File: src/rtl/i2c_pkg.sv
// Shared types and constants for the I2C register-access master.
package i2c_pkg;

    localparam logic I2C_RD = 1'b1;
    localparam logic I2C_WR = 1'b0;

    typedef enum logic [3:0] {
        ST_IDLE,
        ST_START,
        ST_ADDR_W,
        ST_ACK1,
        ST_REG,
        ST_ACK2,
        ST_WDATA,
        ST_ACK3,
        ST_RSTART,
        ST_ADDR_R,
        ST_ACK4,
        ST_RDATA,
        ST_MNACK,
        ST_STOP
    } state_t;

    // Quarter-period phases of one SCL bit: SCL low in P0/P1, released in P2/P3.
    typedef enum logic [1:0] {
        PH_0,
        PH_1,
        PH_2,
        PH_3
    } phase_t;

    // Master-driven byte slots: SDA carries the shift-register MSB.
    function automatic logic is_tx_byte(input state_t s);
        return (s == ST_ADDR_W) || (s == ST_REG) || (s == ST_WDATA) || (s == ST_ADDR_R);
    endfunction

endpackage

File: src/rtl/i2c_tick_gen.sv
// Quarter-period tick generator: down-counter reloaded with CLK_DIV-1,
// tick on terminal count. hold freezes the count (used for clock stretching).
module i2c_tick_gen #(
    parameter int CLK_DIV = 20
) (
    input  logic clk,
    input  logic reset_n,
    input  logic enable,
    input  logic hold,
    output logic tick
);

    localparam int CW = (CLK_DIV > 1) ? $clog2(CLK_DIV) : 1;
    localparam logic [CW-1:0] RELOAD = CW'(CLK_DIV - 1);

    logic [CW-1:0] cnt;

    assign tick = enable && !hold && (cnt == '0);

    // Preload while disabled so the first quarter after enable is full length.
    always_ff @(posedge clk or negedge reset_n) begin
        if (!reset_n) begin
            cnt <= '0;
        end else if (!enable) begin
            cnt <= RELOAD;
        end else if (hold) begin
            cnt <= cnt;
        end else if (cnt == '0) begin
            cnt <= RELOAD;
        end else begin
            cnt <= cnt - 1'b1;
        end
    end

endmodule

File: src/rtl/i2c_master.sv
// I2C register-access master: single-byte register write, or register read
// via repeated START. Open-drain outputs are registered pull-low enables.
// Optional build macro: I2C_MST_STRETCH_EN (honour slave clock stretching).
//
// state     | meaning
// ----------+-----------------------------------------------
// IDLE      | bus released, waiting for req
// START     | SDA falls while SCL released
// ADDR_W    | device address + write bit
// ACK1      | slave ACK of ADDR_W
// REG       | register address byte
// ACK2      | slave ACK of REG
// WDATA     | write data byte
// ACK3      | slave ACK of WDATA
// RSTART    | repeated START before read address
// ADDR_R    | device address + read bit
// ACK4      | slave ACK of ADDR_R
// RDATA     | 8 data bits from slave, MSB first
// MNACK     | master NACK (SDA released) ends the read
// STOP      | SDA rises while SCL released, then done
module i2c_master
    import i2c_pkg::*;
#(
    parameter int         CLK_DIV  = 20,
    parameter logic [6:0] DEV_ADDR = 7'h10
) (
    input  logic       clk,
    input  logic       reset_n,
    input  logic       req,
    input  logic       rd_nwr,
    input  logic [7:0] reg_addr,
    input  logic [7:0] wdata,
    output logic [7:0] rdata,
    output logic       busy,
    output logic       done,
    output logic       err,
    input  logic       scl_in,
    input  logic       sda_in,
    output logic       scl_drv_lo,
    output logic       sda_drv_lo
);

    state_t     state;
    phase_t     phase;
    logic [2:0] bit_cnt;
    logic [7:0] shreg;
    logic       samp;
    logic       rd_q;
    logic [7:0] reg_q;
    logic [7:0] wdata_q;
    logic       tick;
    logic       hold;
    logic       tick_en;
    logic       low_half;
    logic       scl_lo_nxt;
    logic       sda_lo_nxt;

    assign tick_en  = (state != ST_IDLE);
    assign low_half = (phase == PH_0) || (phase == PH_1);

`ifdef I2C_MST_STRETCH_EN
    // Only treat SCL as stretched once our own pull-low has been released.
    assign hold = ((phase == PH_2) || (phase == PH_3)) && !scl_drv_lo && !scl_in;
`else
    logic scl_in_unused;
    assign scl_in_unused = scl_in;
    assign hold = 1'b0;
`endif

    i2c_tick_gen #(
        .CLK_DIV(CLK_DIV)
    ) u_tick_gen (
        .clk    (clk),
        .reset_n(reset_n),
        .enable (tick_en),
        .hold   (hold),
        .tick   (tick)
    );

    // Sequencer: accepts req in IDLE, advances phase on each tick, moves state at end of P3.
    always_ff @(posedge clk or negedge reset_n) begin
        if (!reset_n) begin
            state   <= ST_IDLE;
            phase   <= PH_0;
            bit_cnt <= 3'd0;
            shreg   <= 8'h00;
            samp    <= 1'b0;
            rd_q    <= 1'b0;
            reg_q   <= 8'h00;
            wdata_q <= 8'h00;
            rdata   <= 8'h00;
            busy    <= 1'b0;
            done    <= 1'b0;
            err     <= 1'b0;
        end else begin
            done <= 1'b0;
            if (state == ST_IDLE) begin
                if (req) begin
                    rd_q    <= rd_nwr;
                    reg_q   <= reg_addr;
                    wdata_q <= wdata;
                    err     <= 1'b0;
                    busy    <= 1'b1;
                    phase   <= PH_0;
                    bit_cnt <= 3'd0;
                    state   <= ST_START;
                end
            end else if (tick) begin
                phase <= phase_t'(phase + 2'd1);
                if (phase == PH_2) begin
                    samp <= sda_in;
                    if (state == ST_RDATA) begin
                        shreg <= {shreg[6:0], sda_in};
                    end
                end
                if (phase == PH_3) begin
                    if (is_tx_byte(state)) begin
                        bit_cnt <= bit_cnt + 3'd1;
                        shreg   <= {shreg[6:0], 1'b0};
                    end
                    case (state)
                        ST_START: begin
                            shreg <= {DEV_ADDR, I2C_WR};
                            state <= ST_ADDR_W;
                        end
                        ST_ADDR_W: if (bit_cnt == 3'd7) state <= ST_ACK1;
                        ST_REG:    if (bit_cnt == 3'd7) state <= ST_ACK2;
                        ST_WDATA:  if (bit_cnt == 3'd7) state <= ST_ACK3;
                        ST_ADDR_R: if (bit_cnt == 3'd7) state <= ST_ACK4;
                        ST_ACK1: begin
                            if (samp) begin
                                err   <= 1'b1;
                                state <= ST_STOP;
                            end else begin
                                shreg <= reg_q;
                                state <= ST_REG;
                            end
                        end
                        ST_ACK2: begin
                            if (samp) begin
                                err   <= 1'b1;
                                state <= ST_STOP;
                            end else if (rd_q == I2C_RD) begin
                                state <= ST_RSTART;
                            end else begin
                                shreg <= wdata_q;
                                state <= ST_WDATA;
                            end
                        end
                        ST_ACK3: begin
                            err   <= samp;
                            state <= ST_STOP;
                        end
                        ST_RSTART: begin
                            shreg <= {DEV_ADDR, I2C_RD};
                            state <= ST_ADDR_R;
                        end
                        ST_ACK4: begin
                            if (samp) begin
                                err   <= 1'b1;
                                state <= ST_STOP;
                            end else begin
                                state <= ST_RDATA;
                            end
                        end
                        ST_RDATA: begin
                            bit_cnt <= bit_cnt + 3'd1;
                            if (bit_cnt == 3'd7) state <= ST_MNACK;
                        end
                        ST_MNACK: state <= ST_STOP;
                        ST_STOP: begin
                            // shreg still holds the received byte: MNACK/STOP never shift.
                            if (rd_q == I2C_RD && !err) rdata <= shreg;
                            busy  <= 1'b0;
                            done  <= 1'b1;
                            state <= ST_IDLE;
                        end
                        default: state <= ST_IDLE;
                    endcase
                end
            end
        end
    end

    // Bus drive decode from state and phase; SDA only changes when a new bit's P0 begins.
    always_comb begin
        scl_lo_nxt = 1'b0;
        sda_lo_nxt = 1'b0;
        case (state)
            ST_IDLE: begin
                scl_lo_nxt = 1'b0;
                sda_lo_nxt = 1'b0;
            end
            ST_START: sda_lo_nxt = (phase == PH_3);
            ST_RSTART: begin
                scl_lo_nxt = low_half;
                sda_lo_nxt = (phase == PH_3);
            end
            ST_ADDR_W, ST_REG, ST_WDATA, ST_ADDR_R: begin
                scl_lo_nxt = low_half;
                sda_lo_nxt = ~shreg[7];
            end
            ST_STOP: begin
                scl_lo_nxt = low_half;
                sda_lo_nxt = (phase != PH_3);
            end
            default: scl_lo_nxt = low_half;
        endcase
    end

    // Registered open-drain enables keep glitches off the bus.
    always_ff @(posedge clk or negedge reset_n) begin
        if (!reset_n) begin
            scl_drv_lo <= 1'b0;
            sda_drv_lo <= 1'b0;
        end else begin
            scl_drv_lo <= scl_lo_nxt;
            sda_drv_lo <= sda_lo_nxt;
        end
    end

endmodule

File: config.mk
export PLATFORM = asap7
export DESIGN_NAME = i2c_master
export DESIGN_NICKNAME = d
export VERILOG_FILES = /design/src/rtl/i2c_pkg.sv /design/src/rtl/i2c_tick_gen.sv /design/src/rtl/i2c_master.sv
export SDC_FILE = /design/constraint.sdc
export NUM_CORES = 1
export LEC_CHECK = 0
export ABC_AREA = 0
export BUFFER_PORTS_ARGS = -buffer_cell BUFx2_ASAP7_75t_R
export CORE_MARGIN = 2
export CORE_UTILIZATION = 40
export CORNER = BC
export CTS_CLUSTER_DIAMETER = 25
export DETAILED_ROUTE_END_ITERATION = 16
export HOLD_SLACK_MARGIN = 15.0
export PLACE_DENSITY = 0.56
export SYNTH_ARGS = -nofsm -noshare
export SYNTH_HDL_FRONTEND = slang
export SYNTH_HIERARCHICAL = 1
export SYNTH_MINIMUM_KEEP_SIZE = 0
export SYNTH_SLANG_ARGS = --single-unit
File: constraint.sdc
# times in ps, capacitances in fF
create_clock -name clk -period 330 [get_ports clk]
set_input_delay 33 -clock clk [delete_from_list [all_inputs] [get_ports clk]]
set_output_delay 33 -clock clk [all_outputs]
set_load 0.5 [all_outputs]
==> results.sh, run 1 <==
export IMPL_outcome="complete, no violations"
export IMPL_die_w_um=14.69
export IMPL_post_route_util_pct=50.24
export IMPL_slew_headroom_pct=44.20
export IMPL_final_net_count=455
export IMPL_cts_setup_buffers=0
export IMPL_min_delay_path_class="input port to register"
export IMPL_syn_instance_count=320
export IMPL_place_area_sq_um=51.25
export IMPL_path_class="register to register"
export IMPL_wl_um=874
export IMPL_yosys_register_bits=53
export IMPL_final_cell_mix="BUFx2, DFFASRHQNx1, TIEHIx1"
export IMPL_fp_coreArea_sq_um=108.6
export IMPL_viasPerCell=6.441
export IMPL_io_buffers=33
export IMPL_synth_distinct_cells=36
export IMPL_cp_max_fo=16
export IMPL_cts_buffer_depth=2
export IMPL_drive_gt1_share_pct=32.72
export IMPL_power_leakage_nw=29.98
export IMPL_grt_setup_unrepaired="false"
export IMPL_n_antenna_cell=0
export IMPL_grt_pass1_wl_um=1423
export IMPL_clkTransAtPathRegs_ps=39
export IMPL_grt_max_degree=54
export IMPL_drv_slew=0
export IMPL_ys_warn_count=33
export IMPL_dr_pass1_iters=3
export IMPL_syn_area_sq_um=45.71
export IMPL_wl_per_cell_um=1.714
export IMPL_root_buffer="BUFx2"
export IMPL_cp_start_kind="register"
export IMPL_top_level_ports=35
export IMPL_route_vias_total=3285
export IMPL_fin_ws_ps=65.79
export IMPL_dp_hpwl_um=620.2
export IMPL_mostFrequentLayoutCell="BUFx2"
export IMPL_p_per_area_nw_per_um2=11840
export IMPL_cts_max_level=2
export IMPL_timing_final_hold_violations=0
export IMPL_postLayoutCellArea_sq_um=54.56
export IMPL_die_area_sq_um=215.8
export IMPL_setup_viol=0
export IMPL_fmax_mhz=3785
export IMPL_syn_avg_cell_area_sq_um=0.1428
export IMPL_synthToLayoutAreaGrowth_pct=19.36
export IMPL_ys_seq_area_share_pct=43.96
export IMPL_grt_use_total_pct=4.999
export IMPL_initial_core_util_pct=42.09
export IMPL_cts_buffers=5
export IMPL_synth_main_ff_cell="DFFASRHQNx1"
export IMPL_worst_pin_slew_ps=178.6
export IMPL_fp_row_count=38
export IMPL_end_kind="register"
export IMPL_async_flop_share_pct=100.0
export IMPL_ff_latch_area_sq_um=20.09
export IMPL_critPathArrivalTime_ps=295
export IMPL_grt_pass1_vias=2855
export IMPL_clock_latency_ps=45
export IMPL_ant_nets=0
export IMPL_multiInputGateArea_sq_um=22.29
export IMPL_drc=0
export IMPL_setup_tns_ps=0
export IMPL_cts_tree="done"
export IMPL_crit_required_ps=360
export IMPL_grt_ovfl_total=0
export IMPL_clock_skew_ps=5.858
export IMPL_period_share_pct=80.06
export IMPL_n_fill_cell=597
export IMPL_clock_sinks=53
export IMPL_dr_first_iter_drc_count=152
export IMPL_dp_slack_ps=72.46
export IMPL_fin_crit_ps=264.2
export IMPL_place_gp_congestion=0.5599
export IMPL_cap_violations=0
export IMPL_ir_drop_mv=3.064
export IMPL_fp_dieH_um=14.69
## synth_stat cells, drive strengths merged, types with 2 or more instances
master	number	share of area [%]
AND2	11	2.2
AND3	8	1.5
AND4	12	2.7
AND5	2	0.89
AO21	33	6.3
AO22	5	1.4
AO221	3	0.99
AO32	2	0.51
AOI211	9	3.4
AOI22	7	2.2
BUF	20	3.8
DFFASRHQN	53	44
INV	33	3.2
NAND2	22	4.2
NOR2	22	4.3
OA21	33	7.4
OA211	3	0.77
OAI21	12	3.1
OAI22	2	0.64
OR2	5	0.96
OR3	10	2.0
OR4	3	0.67
OR5	3	0.77
TIEHI	2	0.19
## path summary, 6_finish.rpt
path,startpoint,end,slack (ps),cells past startpoint
min in group asynchronous,reset_n,u_tick_gen/cnt[0]$_DFFE_PN0P_,22,1
max in group asynchronous,reset_n,shreg[1]$_DFFE_PN0P_,276,1
worst min register to register,err$_DFFE_PN0P_,err$_DFFE_PN0P_,44,1
worst max register to register,state[1]$_DFFE_PN0P_,rdata[3]$_DFFE_PN0P_,66,6
worst max-delay path,state[1]$_DFFE_PN0P_,rdata[3]$_DFFE_PN0P_,66,6
worst min-delay path,reg_addr[2],reg_q[2]$_DFFE_PN0P_,19,4
## area by class of cell
cell class / count / area share (%)
multi-input combinational: 211 / 40.86
sequential: 53 / 36.83
timing repair buffer: 75 / 10.15
tie: 54 / 4.329
tap: 76 / 4.062
inverter: 33 / 2.646
clock buffer: 6 / 0.8017
clock inverter: 2 / 0.3207
## critical path, stage by stage (launching register included)
cell	delay, ps
DFFASRHQNx1	49
AND4x1	31
INVx1	15
AND3x1	26
AND5x2	33
AND3x1	56
OA21x2	28
## repair_timing
| action | 4_1_cts | 5_1_grt |
|---|---|---|
| hold buffers | 37 | 0 |
| gates resized for setup | 0 | 0 |
| hold endpoints to repair | 20 | 0 |
## report_power, final
part,leakage (nW),switching (mW),total [mW],internal (mW)
logic,23.3,0.134,0.260,0.126
clock network,0.391,0.0807,0.110,0.0290
registers,6.31,0.0385,0.276,0.238
total,30.0,0.253,0.646,0.393
## layer usage
| layer | wire, um | GRT usage, % | up-vias |
|---|---|---|---|
| M2 | 389 | 13.01 | 1822 |
| M6 | 0 | 0 | 0 |
| M4 | 80 | 1.751 | 19 |
| M5 | 23 | 1.225 | 0 |
| M7 | 0 | 0 | - |
| M1 | - | - | 1286 |
| M3 | 380 | 8.626 | 158 |
## cells by family (layout without fill, tap and decap cells)
| family | Yosys count | in the layout | synth area share (%) |
|---|---|---|---|
| buf+inv | 53 | 116 | 6.986 |
| xor+xnor | 1 | 1 | 0.3509 |
| other cells | 3 | 54 | 0.2871 |
| simple gates | 99 | 99 | 20.93 |
| compound gates | 111 | 111 | 27.50 |
| flops | 53 | 53 | 43.96 |
## per-stage QoR
| step | hold slack, ps | power [mW] | instances |
|---|---|---|---|
| after floorplan | 16.10 | 0.4987 | 371 |
| after global placement | 44.08 | 0.5322 | 465 |
| after detailed placement | 44.22 | 0.5326 | 465 |
| after CTS | 18.30 | 0.6507 | 510 |
| after global routing | 16.78 | 0.6726 | 510 |
| final | 18.82 | 0.6459 | 510 |
## flip-flops by register name (all words and copies together), names as in the netlist
name            cells
bit_cnt             3
busy                1
done                1
err                 1
phase               2
rd_q                1
rdata               8
reg_q               8
samp                1
scl_drv_lo          1
sda_drv_lo          1
shreg               8
state               4
u_tick_gen/cnt      5
wdata_q             8
Power figures use the tool's default switching activity.
==> run 2, diff against run 1 <==
Settings changed: ABC_AREA 0 to 1, PLACE_DENSITY 0.56 to 0.57.
Clock period 330 ps to 240 ps, I/O delays scaled along.
==> run 2 against run 1 <==
  * Sequential cell count unchanged
  * Hold slack got worse by 0.69 ps
  * Sequential power increased by 82%
  * Combinational power increased to 3.6 times the previous value
  * Via count increased by 12%
  * Sequential share of layout area decreased by 5.1 points
  * Power increased by 150%
  * Critical path type unchanged
  * Critical endpoint is now shreg[5]$_DFFE_PN0P_
  * Largest power group is now combinational logic
==> results.sh, run 2 <==
export IMPL_postLayoutCellArea_sq_um=63.36
export IMPL_grt_max_degree=54
export IMPL_wl_per_cell_um=1.683
export IMPL_n_fill_cell=669
export IMPL_clkTransAtPathRegs_ps=22
export IMPL_fin_crit_ps=232.6
export IMPL_die_w_um=15.32
export IMPL_timing_final_hold_violations=0
export IMPL_viasPerCell=5.953
export IMPL_final_cell_mix="BUFx2, NOR2x1, DFFASRHQNx1, TIEHIx1, INVx1"
export IMPL_outcome="complete, no violations"
export IMPL_dr_pass1_iters=4
export IMPL_cts_buffers=5
export IMPL_r2r_cells=10
export IMPL_fp_coreArea_sq_um=124.3
export IMPL_cts_tree="done"
export IMPL_ant_nets=0
export IMPL_cp_endpoint="shreg[5]$_DFFE_PN0P_"
export IMPL_path_depth=10
export IMPL_p_per_area_nw_per_um2=25450
export IMPL_synthToLayoutAreaGrowth_pct=23.57
export IMPL_reg2reg_to="shreg[5]$_DFFE_PN0P_"
export IMPL_period_share_pct=96.93
export IMPL_synth_distinct_cells=33
export IMPL_cts_resized=0
export IMPL_max_stage_delay_ps=51
export IMPL_cp_cell_sequence="BUFx3 -> INVx1 -> NAND2x1 -> NOR2x1 -> NAND2x1 -> BUFx3 -> NOR2x1 -> OAI21x1 -> AOI21x1 -> OAI21x1"
export IMPL_async_flop_share_pct=100.0
export IMPL_place_inst=557
export IMPL_drv_slew=0
export IMPL_clock_sinks=53
export IMPL_syn_avg_cell_area_sq_um=0.1325
export IMPL_grt_setup_unrepaired="false"
export IMPL_crit_family="simple AND/OR/NAND/NOR gates"
export IMPL_ys_warn_count=33
export IMPL_cp_max_fo=13
export IMPL_top_level_ports=35
export IMPL_slew_headroom_pct=40.51
export IMPL_crit_start="state[3]$_DFFE_PN0P_"
export IMPL_multiInputGateArea_sq_um=27.10
export IMPL_worstReg2RegStart="state[3]$_DFFE_PN0P_"
export IMPL_syn_instance_count=387
export IMPL_synth_compound_area_share_pct=25.25
export IMPL_grt_ovfl_total=0
export IMPL_ff_latch_area_sq_um=20.09
export IMPL_grt_pass1_wl_um=1724
export IMPL_path_buf_inv=3
export IMPL_clock_skew_ps=2.426
export IMPL_mostFrequentLayoutCell="BUFx2"
export IMPL_power_leakage_nw=32.33
export IMPL_synthAdderAreaFrac_pct=0
export IMPL_fp_dieH_um=15.32
export IMPL_n_antenna_cell=0
export IMPL_ys_seq_area_share_pct=39.18
export IMPL_synthSimpleGateAreaFrac_pct=26.47
export IMPL_cp_start_kind="register"
export IMPL_setup_viol=0
export IMPL_synth_common_cells="DFFASRHQNx1, INVx1, NOR2x1"
export IMPL_yosys_register_bits=53
export IMPL_dr_first_iter_drc_count=63
export IMPL_critPathSlowestCell="DFFASRHQNx1"
export IMPL_fp_row_count=41
export IMPL_place_gp_congestion=0.5558
export IMPL_grt_use_total_pct=5.706
export IMPL_clock_latency_ps=45
export IMPL_root_buffer="BUFx4"
export IMPL_initial_core_util_pct=41.24
export IMPL_crit_required_ps=272
export IMPL_min_delay_path_class="input port to asynchronous set/reset pin"
export IMPL_whs_ps=18.13
export IMPL_synth_xor_area_share_pct=0.9667
export IMPL_setup_tns_ps=0
export IMPL_final_net_count=558
export IMPL_synth_largest_area_cell="DFFASRHQNx1"
export IMPL_m4_length_um=69
export IMPL_ir_drop_mv=10.65
export IMPL_fin_cells=619
export IMPL_wl_m3_um=486
export IMPL_m2Wirelength_um=467
export IMPL_wl_um=1042
export IMPL_cts_max_level=2
export IMPL_synth_area_leaders="DFFASRHQNx1, OAI21x1, NOR2x1, AOI21x1, NAND2x1"
export IMPL_worst_pin_slew_ps=190.4
export IMPL_place_area_sq_um=58.58
export IMPL_io_buffers=33
export IMPL_path_class="register to register"
export IMPL_dp_hpwl_um=772.5
export IMPL_fmax_mhz=4299
export IMPL_synth_main_ff_cell="DFFASRHQNx1"
export IMPL_die_area_sq_um=234.8
export IMPL_synth_comb_area_leader="simple AND/OR/NAND/NOR gates"
export IMPL_critPathArrivalTime_ps=265
export IMPL_syn_area_sq_um=51.28
export IMPL_ff2ff_setup_slack_ps=7
export IMPL_route_vias_total=3685
export IMPL_cts_buffer_depth=2
export IMPL_grt_pass1_vias=3445
export IMPL_cap_violations=0
export IMPL_drive_gt1_share_pct=29.05
export IMPL_yosysTopAreaCellShare_pct=39.18
export IMPL_drc=0
export IMPL_end_kind="register"
==> run 2: cell count changes in the layout (fill, tap and decap cells not counted), sizes merged, moves of 8 or more <==
cell    before  now
AND4        12    0
AOI21        1   30
AOI211       9    1
BUF         81  110
INV         35   59
NAND2       22   43
NOR2        22   58
OA21        33    6
OAI21       12   41
OR3         10    0
==> run 2: what timing repair did <==
item                      4_1_cts  5_1_grt
hold buffers                   54        0
hold endpoints to repair       21        0
setup buffers                   0        0
==> run 2: worst min path at each step <==
stage                     slack, ps   startpoint                endpoint
after detailed placement         39       rd_nwr        rd_q$_DFFE_PN0P_
after CTS                        19          req  wdata_q[3]$_DFFE_PN0P_
after global placement           39  reg_addr[3]    reg_q[3]$_DFFE_PN0P_
after floorplan                   7      reset_n  bit_cnt[0]$_DFFE_PN0P_
after global routing             19          req  wdata_q[0]$_DFFE_PN0P_
final                            18      reset_n    rdata[3]$_DFFE_PN0P_
==> run 2: cell families (layout without fill, tap and decap cells) <==
kind of cell,after synthesis,count (layout)
AOI/OAI and AO/OA,118,118
xor gates and xnor gates,3,3
buffers and inverters,72,169
DFF,53,53
other,3,56
and+or+nand+nor,138,138
==> run 2: cell type report <==
class                           instances  share of cell area, %
Timing Repair Buffer                  104                  12.45
Clock inverter                          2                 0.2531
Tie cell                               56                  3.866
Sequential cell                        53                  31.71
Inverter                               57                  4.096
Clock buffer                            6                  1.081
Multi-Input combinational cell        259                  42.77
Tap cell                               82                  3.774
==> run 2: per-stage QoR <==
| stage | setup slack (ps) | util, % | power [mW] |
|---|---|---|---|
| floorplan | -37.88 | - | 1.261 |
| global placement | 16.31 | 47.12 | 1.367 |
| detailed placement | 13.69 | 47.12 | 1.376 |
| CTS | 10.30 | 50.96 | 1.622 |
| global route | 0.1500 | 50.96 | 1.685 |
| finish | 7.367 | 50.96 | 1.613 |
==> run 2: power breakdown <==
group | total (mW) | internal [mW] | switching (mW) | leakage [nW]
clock network | 0.187 | 0.0741 | 0.113 | 0.647
registers | 0.502 | 0.410 | 0.0913 | 5.77
logic | 0.925 | 0.382 | 0.542 | 25.9
total | 1.61 | 0.867 | 0.746 | 32.3
==> run 2: layer usage <==
metal / track usage [%] / vias to the layer above / part of all wire, %
M2: 14.17 / 2039 / 45
M5: 1.389 / 0 / 1.8
M6: 0 / 0 / 0
M3: 10.78 / 152 / 47
M4: 1.514 / 19 / 6.6
M7: 0 / - / 0
M1: - / 1475 / -
==> run 3, diff against run 2 <==
Settings changed: CORE_UTILIZATION 40 to 54, PLACE_DENSITY 0.57 to 0.74.
==> run 3 against run 2 <==
  * Clock power down 14%
  * Clock-buffer cell count shrank 1
  * Sequential share of layout area up 0.15 points
  * Hold slack got worse by 7.4 ps
  * Maximum frequency shrank 0.72%
  * Routed wire length down 8.8%
  * Design area shrank 0.46%
  * Critical path type unchanged
  * Critical endpoint is now shreg[7]$_DFFE_PN0P_
==> results.sh, run 3 (same netlist as run 2, synthesis figures left out) <==
export IMPL_die_w_um=13.74
export IMPL_end_kind="register"
export IMPL_grt_max_degree=54
export IMPL_crit_required_ps=271
export IMPL_intPower_mw=0.8365
export IMPL_cts_max_level=2
export IMPL_finalPower_mw=1.586
export IMPL_timing_final_hold_violations=0
export IMPL_cts_tree="done"
export IMPL_slew_headroom_pct=42.97
export IMPL_clock_sinks=53
export IMPL_post_route_util_pct=69.05
export IMPL_critPathArrivalTime_ps=266
export IMPL_clkTransAtPathRegs_ps=41
export IMPL_cp_max_fo=13
export IMPL_postLayoutCellArea_sq_um=63.07
export IMPL_setup_viol=0
export IMPL_p_per_area_nw_per_um2=25140
export IMPL_power_frac_seq_pct=31.6
export IMPL_clock_skew_ps=5.663
export IMPL_power_leakage_nw=32.12
export IMPL_ant_nets=0
export IMPL_final_net_count=559
export IMPL_fin_ws_ps=5.678
export IMPL_fp_dieH_um=13.74
export IMPL_period_share_pct=97.63
export IMPL_top_level_ports=35
export IMPL_route_vias_total=3695
export IMPL_fmax_mhz=4268
export IMPL_max_stage_delay_ps=54
export IMPL_cp_cell_sequence="BUFx3 -> INVx1 -> NAND2x1 -> NOR2x1 -> NAND2x1 -> BUFx3 -> NOR2x1 -> OAI21x1 -> AOI21x1 -> OAI21x1"
export IMPL_place_area_sq_um=58.17
export IMPL_worst_pin_slew_ps=182.5
export IMPL_root_buffer="BUFx2"
export IMPL_cp_start_kind="register"
export IMPL_dp_slack_ps=11.13
export IMPL_n_fill_cell=505
export IMPL_dp_hpwl_um=721
export IMPL_grt_use_total_pct=6.329
export IMPL_min_delay_path_class="input port to asynchronous set/reset pin"
export IMPL_wl_per_cell_um=1.563
export IMPL_clock_latency_ps=47
export IMPL_wl_um=950
export IMPL_dr_pass1_iters=4
export IMPL_grt_ovfl_total=0
export IMPL_combinationalPowerShare_pct=58.2
export IMPL_fp_row_count=35
export IMPL_dr_first_iter_drc_count=59
export IMPL_io_buffers=33
export IMPL_fin_cells=608
export IMPL_drc=0
export IMPL_n_antenna_cell=0
export IMPL_initial_core_util_pct=56.14
export IMPL_cts_buffer_depth=2
export IMPL_grt_setup_unrepaired="false"
export IMPL_switching_share_pct=47.25
export IMPL_grt_pass1_wl_um=1635
export IMPL_whs_ps=10.76
export IMPL_setup_tns_ps=0
export IMPL_outcome="complete, no violations"
export IMPL_fin_crit_ps=234.3
export IMPL_place_gp_congestion=0.5532
export IMPL_switching_power_mw=0.7494
export IMPL_path_class="register to register"
export IMPL_ir_drop_mv=7.723
export IMPL_grt_pass1_vias=3423
export IMPL_mostFrequentLayoutCell="BUFx2"
export IMPL_cts_buffers=5
export IMPL_drv_slew=0
export IMPL_final_cell_mix="BUFx2, NOR2x1, DFFASRHQNx1, TIEHIx1, INVx1"
export IMPL_viasPerCell=6.077
export IMPL_p_clk_share_pct=10.2
export IMPL_place_inst=545
export IMPL_critPathSlowestCell="DFFASRHQNx1"
export IMPL_die_area_sq_um=188.9
export IMPL_synthToLayoutAreaGrowth_pct=23.00
export IMPL_cap_violations=0
export IMPL_cts_resized=0
export IMPL_fp_coreArea_sq_um=91.34
export IMPL_drive_gt1_share_pct=29.18
## run 3: routing by layer
metal / global-route usage, % / share of wire, % / vias up / routed length, um
M7: 0 / 0 / - / 0
M6: 0 / 0 / 0 / 0
M5: 0.9275 / 1.2 / 0 / 11
M4: 1.359 / 8.3 / 15 / 79
M3: 12.06 / 47 / 190 / 451
M2: 16.39 / 43 / 2014 / 408
M1: - / - / 1476 / -
## run 3: cell type report
cell class                 instances  area, sq um  area share [%]
multi-input combinational        259        27.10           42.97
sequential                        53        20.09           31.85
timing repair buffer             105        7.917           12.55
inverter                          57        2.595           4.115
tie                               56        2.449           3.883
tap                               70        2.041           3.236
clock inverter                     3       0.5103          0.8091
clock buffer                       5       0.3645          0.5779
## run 3: critical path: cells and delay by family, from the launching register on
| kind | cells | cell delay (ps) |
|---|---|---|
| AO/OA/AOI/OAI | 3 | 33 |
| flip-flops | 1 | 54 |
| AND/OR/NAND/NOR | 4 | 68 |
| buffers and inverters | 3 | 61 |
## run 3: final timing paths
check	start	end	slack (ps)	cells after the start
hold / removal	reset_n	rdata[4]$_DFFE_PN0P_	11	2
setup reg to reg	state[3]$_DFFE_PN0P_	shreg[7]$_DFFE_PN0P_	6	10
setup / recovery	state[3]$_DFFE_PN0P_	shreg[7]$_DFFE_PN0P_	6	10
max in group asynchronous	reset_n	samp$_DFFE_PN0P_	183	2
min in group clk	req	wdata_q[1]$_DFFE_PN0P_	17	4
hold reg to reg	busy$_DFFE_PN0P_	busy$_DFFE_PN0P_	41	1
## run 3: what timing repair did
item / in CTS / in global routing
setup buffers: 0 / 1
setup endpoints to repair: 0 / 10
hold buffers: 54 / 0
endpoints found under the hold margin: 61 / 0
## run 3: power groups by stage
stage                     Clock (mW)  Combinational [mW]  Sequential [mW]
after floorplan                    0               0.767            0.494
after global placement             0               0.844            0.511
after detailed placement           0               0.854            0.512
after CTS                      0.162               0.916            0.504
after global routing           0.171               0.971            0.508
final                          0.161               0.924            0.501
